--- src/rtl/cpu_trace_pkg.sv ---
// Shared types and width helpers for the CPU execution-trace recorder.
// A trace entry is packed as {cycle, pc, regs}, with the cycle stamp in the MSBs.
package cpu_trace_pkg;

    typedef enum logic [0:0] {
        ST_RUN    = 1'b0,
        ST_HALTED = 1'b1
    } halt_state_t;

    // Ceiling log2, usable in constant expressions (clog2(1) = 0).
    function automatic int clog2(input int value);
        int result;
        result = 0;
        while ((1 << result) < value) begin
            result++;
        end
        return result;
    endfunction

    function automatic int entry_w(input int cyc_w, input int pc_w,
                                   input int nch, input int data_w);
        return cyc_w + pc_w + nch * data_w;
    endfunction

    function automatic int pc_lsb(input int nch, input int data_w);
        return nch * data_w;
    endfunction

    function automatic int cyc_lsb(input int pc_w, input int nch, input int data_w);
        return pc_w + nch * data_w;
    endfunction

endpackage

--- src/rtl/trace_fifo.sv ---
// Generic synchronous first-word-fall-through FIFO.
// The pointers carry one extra wrap bit, and the occupancy count is held in a register.
module trace_fifo
    import cpu_trace_pkg::*;
#(
    parameter int WIDTH = 8,
    parameter int DEPTH = 16
) (
    input  logic                          clk,
    input  logic                          i_rst,
    input  logic                          i_push,
    input  logic [WIDTH-1:0]              i_wdata,
    input  logic                          i_ready,
    output logic                          o_valid,
    output logic [WIDTH-1:0]              o_rdata,
    output logic [clog2(DEPTH+1)-1:0]     o_count,
    output logic                          o_full,
    output logic                          o_pop
);
    localparam int AW = clog2(DEPTH);
    localparam int CW = clog2(DEPTH + 1);

    logic [WIDTH-1:0] r_mem [DEPTH];
    logic [AW:0]      r_wr_ptr;
    logic [AW:0]      r_rd_ptr;
    logic [CW-1:0]    r_count;

    logic w_empty;
    logic w_full;
    logic w_pop;
    logic w_wr;

    assign w_empty = (r_wr_ptr == r_rd_ptr);
    assign w_full  = (r_wr_ptr[AW] != r_rd_ptr[AW]) &&
                     (r_wr_ptr[AW-1:0] == r_rd_ptr[AW-1:0]);
    assign w_pop   = i_ready && !w_empty;
    // A full FIFO still accepts a push when the head leaves on the same edge.
    assign w_wr    = i_push && (!w_full || w_pop);

    always_ff @(posedge clk) begin
        if (!i_rst && w_wr) begin
            r_mem[r_wr_ptr[AW-1:0]] <= i_wdata;
        end
    end

    always_ff @(posedge clk) begin
        if (i_rst) begin
            r_wr_ptr <= '0;
            r_rd_ptr <= '0;
            r_count  <= '0;
        end else begin
            if (w_wr) begin
                r_wr_ptr <= r_wr_ptr + (AW+1)'(1);
            end
            if (w_pop) begin
                r_rd_ptr <= r_rd_ptr + (AW+1)'(1);
            end
            case ({w_wr, w_pop})
                2'b10:   r_count <= r_count + CW'(1);
                2'b01:   r_count <= r_count - CW'(1);
                default: r_count <= r_count;
            endcase
        end
    end

    assign o_valid = !w_empty;
    assign o_rdata = w_empty ? '0 : r_mem[r_rd_ptr[AW-1:0]];
    assign o_count = r_count;
    assign o_full  = w_full;
    assign o_pop   = w_pop;

endmodule

--- src/rtl/cpu_trace_buffer.sv ---
// Execution-trace recorder: stores a timestamped {pc, regs} entry whenever the
// sampled core state changes, and flags a core whose PC stays stuck.
module cpu_trace_buffer
    import cpu_trace_pkg::*;
#(
    parameter int PC_W        = 16,
    parameter int DATA_W      = 16,
    parameter int NCH         = 1,
    parameter int DEPTH       = 16,
    parameter int HALT_CYCLES = 4,
    parameter int CYC_W       = 16
) (
    input  logic                          clk,
    input  logic                          rst,
    input  logic                          en,
    input  logic [PC_W-1:0]               pc,
    input  logic [NCH*DATA_W-1:0]         regs,
    output logic                          out_valid,
    input  logic                          out_ready,
    output logic [CYC_W-1:0]              out_cycle,
    output logic [PC_W-1:0]               out_pc,
    output logic [NCH*DATA_W-1:0]         out_regs,
    output logic [$clog2(DEPTH+1)-1:0]    count,
    output logic                          overflow,
    output logic                          halted
);
    localparam int RW    = NCH * DATA_W;
    localparam int EW    = entry_w(CYC_W, PC_W, NCH, DATA_W);
    localparam int PC_LO = pc_lsb(NCH, DATA_W);
    localparam int CY_LO = cyc_lsb(PC_W, NCH, DATA_W);
    localparam int SW    = clog2(HALT_CYCLES + 1);

    logic [CYC_W-1:0] r_cyc;
    logic [PC_W-1:0]  r_pc_q;
    logic [RW-1:0]    r_regs_q;
    logic             r_have_prev;
    logic             r_overflow;
    logic [SW-1:0]    r_stall_cnt;
    halt_state_t      r_state;
    logic             r_halted;

    logic             w_pc_same;
    logic             w_changed;
    logic             w_capture;
    logic [EW-1:0]    w_entry;
    logic [EW-1:0]    w_head;
    logic             w_full;
    logic             w_pop;
    logic             w_drop;

    assign w_pc_same = (pc == r_pc_q);
    assign w_changed = !r_have_prev || !w_pc_same || (regs != r_regs_q);
    assign w_capture = en && !r_halted && w_changed;
    assign w_entry   = {r_cyc, pc, regs};
    assign w_drop    = w_capture && w_full && !w_pop;

    always_ff @(posedge clk) begin
        if (rst) begin
            r_cyc       <= '0;
            r_pc_q      <= '0;
            r_regs_q    <= '0;
            r_have_prev <= 1'b0;
            r_overflow  <= 1'b0;
        end else begin
            r_cyc <= r_cyc + CYC_W'(1);
            if (en) begin
                r_pc_q      <= pc;
                r_regs_q    <= regs;
                r_have_prev <= 1'b1;
            end
            if (w_drop) begin
                r_overflow <= 1'b1;
            end
        end
    end

    // Halt FSM: the transition fires on the comparison that brings stall_cnt to HALT_CYCLES.
    always_ff @(posedge clk) begin
        if (rst) begin
            r_state     <= ST_RUN;
            r_halted    <= 1'b0;
            r_stall_cnt <= '0;
        end else if (en) begin
            if (r_have_prev && w_pc_same) begin
                if (r_stall_cnt != SW'(HALT_CYCLES)) begin
                    r_stall_cnt <= r_stall_cnt + SW'(1);
                end
                if (r_state == ST_RUN && r_stall_cnt == SW'(HALT_CYCLES - 1)) begin
                    r_state  <= ST_HALTED;
                    r_halted <= 1'b1;
                end
            end else if (!w_pc_same) begin
                r_stall_cnt <= '0;
            end
        end
    end

    trace_fifo #(
        .WIDTH (EW),
        .DEPTH (DEPTH)
    ) u_fifo (
        .clk     (clk),
        .i_rst   (rst),
        .i_push  (w_capture),
        .i_wdata (w_entry),
        .i_ready (out_ready),
        .o_valid (out_valid),
        .o_rdata (w_head),
        .o_count (count),
        .o_full  (w_full),
        .o_pop   (w_pop)
    );

    assign out_cycle = w_head[CY_LO +: CYC_W];
    assign out_pc    = w_head[PC_LO +: PC_W];
    assign out_regs  = w_head[0 +: RW];
    assign overflow  = r_overflow;
    assign halted    = r_halted;

endmodule

--- config.mk ---
export PLATFORM = ihp-sg13g2
export DESIGN_NAME = cpu_trace_buffer
export DESIGN_NICKNAME = d
export VERILOG_FILES = /design/src/rtl/cpu_trace_pkg.sv /design/src/rtl/trace_fifo.sv /design/src/rtl/cpu_trace_buffer.sv
export SDC_FILE = /design/constraint.sdc
export NUM_CORES = 1
export LEC_CHECK = 0
export ABC_AREA = 1
export BUFFER_PORTS_ARGS = -buffer_cell sg13g2_buf_2
export CAP_MARGIN = 10
export CORE_MARGIN = 35
export CORE_UTILIZATION = 35
export DETAILED_ROUTE_END_ITERATION = 8
export PLACE_DENSITY = 0.52
export SLEW_MARGIN = 20
export SYNTH_ARGS = -nofsm -noshare
export SYNTH_HDL_FRONTEND = slang
export SYNTH_SLANG_ARGS = --single-unit
--- constraint.sdc ---
create_clock -name clk -period 1.7 [get_ports clk]
set_input_delay 0 -clock clk [delete_from_list [all_inputs] [get_ports clk]]
set_output_delay 0 -clock clk [all_outputs]
set_load 0.01 [all_outputs]
==> results of run 1 <==
worst max path at each step:
stage / start / end / depth (start not counted)
detailed placement: r_regs_q[2] / u_fifo.r_mem[4][29] / 18
CTS: r_pc_q[0] / u_fifo.r_mem[5][42] / 19
floorplan: r_pc_q[9] / u_fifo.r_mem[6][33] / 17
global route: r_pc_q[0] / u_fifo.r_mem[6][43] / 18
global placement: r_regs_q[2] / u_fifo.o_count[3] / 16
finish: r_pc_q[0] / u_fifo.r_mem[6][43] / 18
final cells by class:
type	count	area share, %
sequential	841	40.84
clock inverter	1	0.005394
tie	841	6.049
timing repair buffer	1064	19.65
inverter	115	0.6905
multi-input combinational	2949	26.92
clock buffer	130	5.844
registers in the layout (all words and copies together) (netlist names), named ones only:
name	flops
halted	1
overflow	1
r_cyc	16
r_have_prev	1
r_pc_q	16
r_regs_q	16
r_stall_cnt	3
u_fifo.o_count	5
u_fifo.r_mem	768
u_fifo.r_rd_ptr	5
u_fifo.r_wr_ptr	5
what timing repair did:
item / CTS / global route
setup buffers: 38 / 108
endpoints found under the hold margin: 132 / 0
resized for setup: 432 / 552
setup endpoints to repair: 808 / 819
hold buffers: 34 / 0
pin swaps: 75 / 82
metal layers:
metal	GRT usage [%]	share of wire [%]	vias to the layer above
Metal4	0.01616	1.6	4
Metal1	-	-	17870
Metal2	17.24	50	15510
Metal3	13.91	48	442
Metal5	0.004823	0.017	-
worst register-to-register path: stages (launching register included):
cell and delay, ns:
dfrbpq_2 0.18, xnor2_1 0.13, nand2_1 0.07, nor2_2 0.04, nand2_2 0.04, nor3_2 0.04
buf_8 0.10, nand2_2 0.04, nand2_2 0.05, nor2b_2 0.08, inv_4 0.04, nor3_2 0.10
and2_2 0.16, buf_1 0.09, nand2_2 0.09, buf_8 0.14, buf_16 0.10, buf_16 0.08
o21ai_1 0.08
cells in the mapped netlist, drive strengths merged:
master	n
nand2	1200
dfrbpq	841
o21ai	839
a21oi	445
buf	417
a221oi	178
nor3	157
inv	115
nor2	63
xnor2	26
nand3	9
xor2	7
nand2b	6
nor2b	6
a22oi	5
and2	4
a21o	1
nand3b	1
nor4	1
or2	1
tiehi	1
logic make-up after synthesis:
group           count (synthesis)  share of synthesized area [%]
other cells                     1                       0.009969
buf+inv                       532                          8.025
flops                         841                          56.59
xor+xnor                       33                         0.6579
compound gates               1468                          19.65
simple gates                 1448                          15.07
power by group through the flow:
stage / registers, mW / logic (mW) / clock network [mW]
after floorplan: 28.6 / 2.09 / 0
after global placement: 28.7 / 3.48 / 0
after CTS: 28.5 / 4.27 / 17.3
after global routing: 28.6 / 5.21 / 18.0
after detailed placement: 28.7 / 3.51 / 0
final: 28.5 / 4.75 / 17.2
==> results.md, run 1 <==
* Part of the cycle the worst path needs at 104.5%
* Minimum clock period at 1.777 ns
* Fin. max-slew vios at 0
* Buf+Inv Stages, Crit Path at 6
* Synth cell types at 31
* Max-fanout violation count at 1
* CP Max Fanout at 8
* Initial DRC count at 1465
* Cell Area, Placed at 85280 um2
* Violated checks: max-fanout violations, negative setup slack
* Setup Skew at 0.01471 ns
* First-pass GRT wire length at 253500 um
* Non-filler instance count after layout at 5941
* CTS tree: built
* Hpwl dp at 127200 um
* ANT cells at 0
* Hold path cells at 4
* Crit-path cells: xnor2_1 -> nand2_1 -> nor2_2 -> nand2_2 -> nor3_2 -> buf_8 -> nand2_2 -> nand2_2 -> nor2b_2 -> inv_4 -> nor3_2 -> and2_2 -> buf_1 -> nand2_2 -> buf_8 -> buf_16 -> buf_16 -> o21ai_1
* Reg2reg path depth at 18
* Power per cell area at 499.8 nW/um2
* Synth top area share at 56.59%
* Hold Crit Endpoint: r_pc_q[1]
* Data arrival, critical path at 2.01 ns
* YS warnings at 1
* Worst min path class: primary input to register
* Flop2flop setup slack at -0.08 ns
* Die area at 276800 um2
* Clk slew on worst S/H paths at 0.03 ns
* Metal4 WL at 2719 um
* Leading cell type in the layout, fill and taps excluded: nand2_1
* Final Hold Fails at 0
* Initial antenna violation count at 0
* Area leader, netlist: dfrbpq_1
* Crit path largest cell delay at 0.18 ns
* Final wirelength at 172300 um
* Filler instances at 11580
* DP Cell Count at 5650
* H-tree depth at 4
* Critical path type: register to register
* FMAX at 0.5628 GHz
* Number of remaining DRC errors at 0
* GRT Overall Usage at 7.729%
* WL/cell at 29.01 um
* Metal3 WL at 82800 um
* Hold_ws at 0.1065 ns
* Crit end category: register
* PortBufs at 91
* Number of top-level pins at 92
* CP dominant cell by count: nand2_2
* CTS Buf Count at 123
* Router iterations before antenna repair at 5
* Grt ovf at 0
* P_leak at 7275 nW
* Total power at 50.44 mW
* Mapped Avg Cell Area at 16.84 um2
* Clock power share at 34.1%
* Largest net degree at the start of global routing at 17
* Largest cells by area after synthesis: dfrbpq_1 (57%), nand2_1 (12%), o21ai_1 (10%)
* Clock sink count at 841
* Metal2 Wirelength at 86800 um
* Share of cells above drive strength 1 at 19.31%
* Die width at 526.1 um
* FF+latch count, synth at 841
* Worst path slowest cell: dfrbpq_2
* Total net switching power at 8.934 mW
* Core Box Area at 205100 um2
* Die height at 526.1 um
* Crit path required time at 1.93 ns
* Worst VDD drop at 17.86 mV
* Setup WS pre-CTS at -0.3590 ns
* CP Launch Type: register
* Rows at 119
* Via-to-Cell Ratio at 5.693
* Area delta synth->final at 38.60%
* Tap cells at 0
* Unrepaired setup endpoints after global routing: true
* Reg area at 41210 um2
* Placer's final routability congestion estimate at 0.4835
* Max Cap Violations at 0
* Final setup fails at 308
* P_int at 41.50 mW
* Seq pwr share at 56.5%
* Most frequent cells in the layout: nand2_1 (1024), tiehi (841), o21ai_1 (839), dfrbpq_1 (835), a21oi_1 (409)
* Comb power frac at 9.4%
* Final Core Density at 49.20%
* Hold_sp: pc[1]
* Multi-input gate area at 27170 um2
* Worst-Margin Slew at 0.3699 ns
* Vias in the first global route at 34510
* Worst R2R Start: r_pc_q[0]
* Worst-Skew Late Latency at 0.37 ns
* Post-synth design cell area at 72800 um2
* Reg-to-Reg End: u_fifo.r_mem[6][43]
* Post-route ant nets at 0
* Synth Instances at 4323
* Sequential area share after synthesis at 56.59%
* Clk root buf: buf_16
* Post-Layout Inst Area at 100900 um2
* Setup TNS at -7.529 ns
* Final #Nets at 5971
* Status: finished with violations
* Post-route setup slack at -0.07671 ns
* Switching part of the total power at 17.71%
* CP top delay family: simple AND/OR/NAND/NOR gates
* Starting density of the core at 35.49%
* Slew headroom at 85.25%
* Total number of vias at 33820
* Clock Path Buffers at 3
(Power assumes the default switching activity.)
==> run 2, diff against run 1 <==
Settings changed: CORE_ASPECT_RATIO from default to 1.25.
==> run 2 against run 1 <==
Net effect:
- the run still ends with max-fanout violations, negative setup slack unresolved
- count of clock-buffer cells in the layout unchanged
- global-route usage grew 0.10 points
- via count increased by 1.3%
- sequential share of layout area down 0.95 points
- clock skew up 0.0060 ns
- critical endpoint is now u_fifo.r_mem[5][15]
==> results.md, run 2 (synthesis gave the netlist of run 1 again) <==
* Multi-input gate area at 27400 um2
* GRT Overall Usage at 7.834%
* Post-route setup slack at -0.1743 ns
* Hpwl dp at 127500 um
* Setup WS pre-CTS at -0.2114 ns
* Largest net degree at the start of global routing at 17
* Core Box Area at 206400 um2
* ANT cells at 0
* Initial antenna violation count at 0
* First-pass GRT wire length at 254800 um
* Max Cap Violations at 0
* Final wirelength at 173900 um
* Status: finished with violations
* Setup Skew at 0.02072 ns
* Die width at 477.9 um
* Final setup fails at 669
* Power per cell area at 485.4 nW/um2
* Total number of vias at 34250
* Max-fanout violation count at 1
* Part of the cycle the worst path needs at 110.3%
* Via-to-Cell Ratio at 5.732
* Final Hold Fails at 0
* H-tree depth at 4
* Worst-Margin Slew at 0.3294 ns
* Clock power share at 34.3%
* Final #Nets at 6006
* Metal2 Wirelength at 93560 um
* Clk root buf: buf_16
* Post-route ant nets at 0
* Vias in the first global route at 34460
* Comb power frac at 8.8%
* Router iterations before antenna repair at 4
* Data arrival, critical path at 2.12 ns
* P_int at 41.24 mW
* Starting density of the core at 35.27%
* Crit path required time at 1.95 ns
* Worst min path class: primary input to register
* Switching part of the total power at 17.75%
* Metal4 WL at 2935 um
* Number of remaining DRC errors at 0
* Initial DRC count at 1545
* Final Core Density at 50.05%
* FMAX at 0.5335 GHz
* Worst-Skew Late Latency at 0.38 ns
* Total power at 50.15 mW
* Filler instances at 11560
* Fin. max-slew vios at 0
* CTS tree: built
* Largest register FFs at 768
* Clk slew on worst S/H paths at 0.03 ns
* Minimum clock period at 1.874 ns
* Total net switching power at 8.904 mW
* CTS Buf Count at 123
* Share of cells above drive strength 1 at 21.55%
* Clock Path Buffers at 3
* Slew headroom at 86.86%
* Grt ovf at 0
* Rows at 134
* Die area at 277200 um2
* Tap cells at 0
* P_leak at 7247 nW
* CP Max Fanout at 7
* WL/cell at 29.10 um
* Violated checks: max-fanout violations, negative setup slack
* Most frequent cells in the layout: nand2_1 (880), tiehi (841), o21ai_1 (839), dfrbpq_1 (837), a21oi_1 (441)
* Metal3 WL at 77380 um
* Number of top-level pins at 92
* Crit end category: register
* Seq pwr share at 56.9%
* Reg area at 41210 um2
* Area delta synth->final at 41.91%
* Unrepaired setup endpoints after global routing: true
* Die height at 579.9 um
* Clock sink count at 841
* Leading cell type in the layout, fill and taps excluded: nand2_1
* PortBufs at 91
* CP Launch Type: register
* Placer's final routability congestion estimate at 0.4723
* Worst VDD drop at 11.76 mV
* Critical path type: register to register
run 2: final timing paths:
check                           start                  end  slack, ns  depth (start not counted)
hold / removal              out_ready             overflow       0.09                          5
setup / recovery            r_pc_q[0]  u_fifo.r_mem[5][15]      -0.17                         20
setup reg to reg            r_pc_q[0]  u_fifo.r_mem[5][15]      -0.17                         20
hold reg to reg   u_fifo.r_mem[6][25]  u_fifo.r_mem[6][25]       0.28                          2
run 2: per-stage QoR:
| step | cells | setup TNS, ns | hold WS [ns] | area, um2 |
|---|---|---|---|---|
| after detailed placement | 5663 | -98.99 | 0.2153 | 85490 |
| after global placement | 5661 | -85.51 | 0.2112 | 85480 |
| after global routing | 5976 | -203.33 | 0.03410 | 103300 |
| final | 5976 | -40.19 | 0.08740 | 103300 |
| after floorplan | 5163 | 0 | 0.1251 | 78900 |
| after CTS | 5893 | -81.02 | 0.008785 | 97690 |
run 2: worst max-delay path, cell delays in order (launching register included):
cell and delay, ns:
dfrbpq_2 0.18, xnor2_1 0.14, nand2_1 0.07, nor2_2 0.04, nand2_2 0.05, nor3_2 0.05, buf_8 0.10, nand2_2 0.04
nand2_2 0.06, nor2b_2 0.08, inv_4 0.04, nor2_2 0.09, inv_2 0.05, nor3_2 0.10, buf_8 0.11, nand2_2 0.09
buf_8 0.14, buf_16 0.09, buf_2 0.08, buf_8 0.07, o21ai_1 0.07
run 2: layout make-up:
cell class                      instances  share of cell area [%]
Clock inverter                          1                0.005269
Multi-Input combinational cell       2949                   26.53
Tie cell                              841                   5.908
Sequential cell                       841                   39.89
Inverter                              115                  0.6990
Timing Repair Buffer                 1099                   21.27
Clock buffer                          130                   5.708
run 2: timing repair:
action                                  in CTS  in global routing
hold buffers                                33                  0
gates resized for setup                    629                567
pin swaps                                  109                 14
setup buffers                               70                109
endpoints found under the setup margin     819                832
hold endpoints to repair                   132                  0
run 2: metal layers:
layer   GRT usage [%]  vias up  share of wire (%)
Metal3          13.08      479                 45
Metal5              0        -                  0
Metal1              -    17960                  -
Metal2          18.73    15810                 54
Metal4        0.02074        0                1.7
run 2: power by group through the flow:
stage / Clock [mW] / Sequential, mW / Combinational [mW]
6_report: 17.2 / 28.5 / 4.42
5_1_grt: 18.1 / 28.6 / 4.88
4_1_cts: 17.3 / 28.5 / 4.27
3_5_place_dp: 0 / 28.7 / 3.55
3_3_place_gp: 0 / 28.7 / 3.51
2_1_floorplan: 0 / 28.6 / 2.09
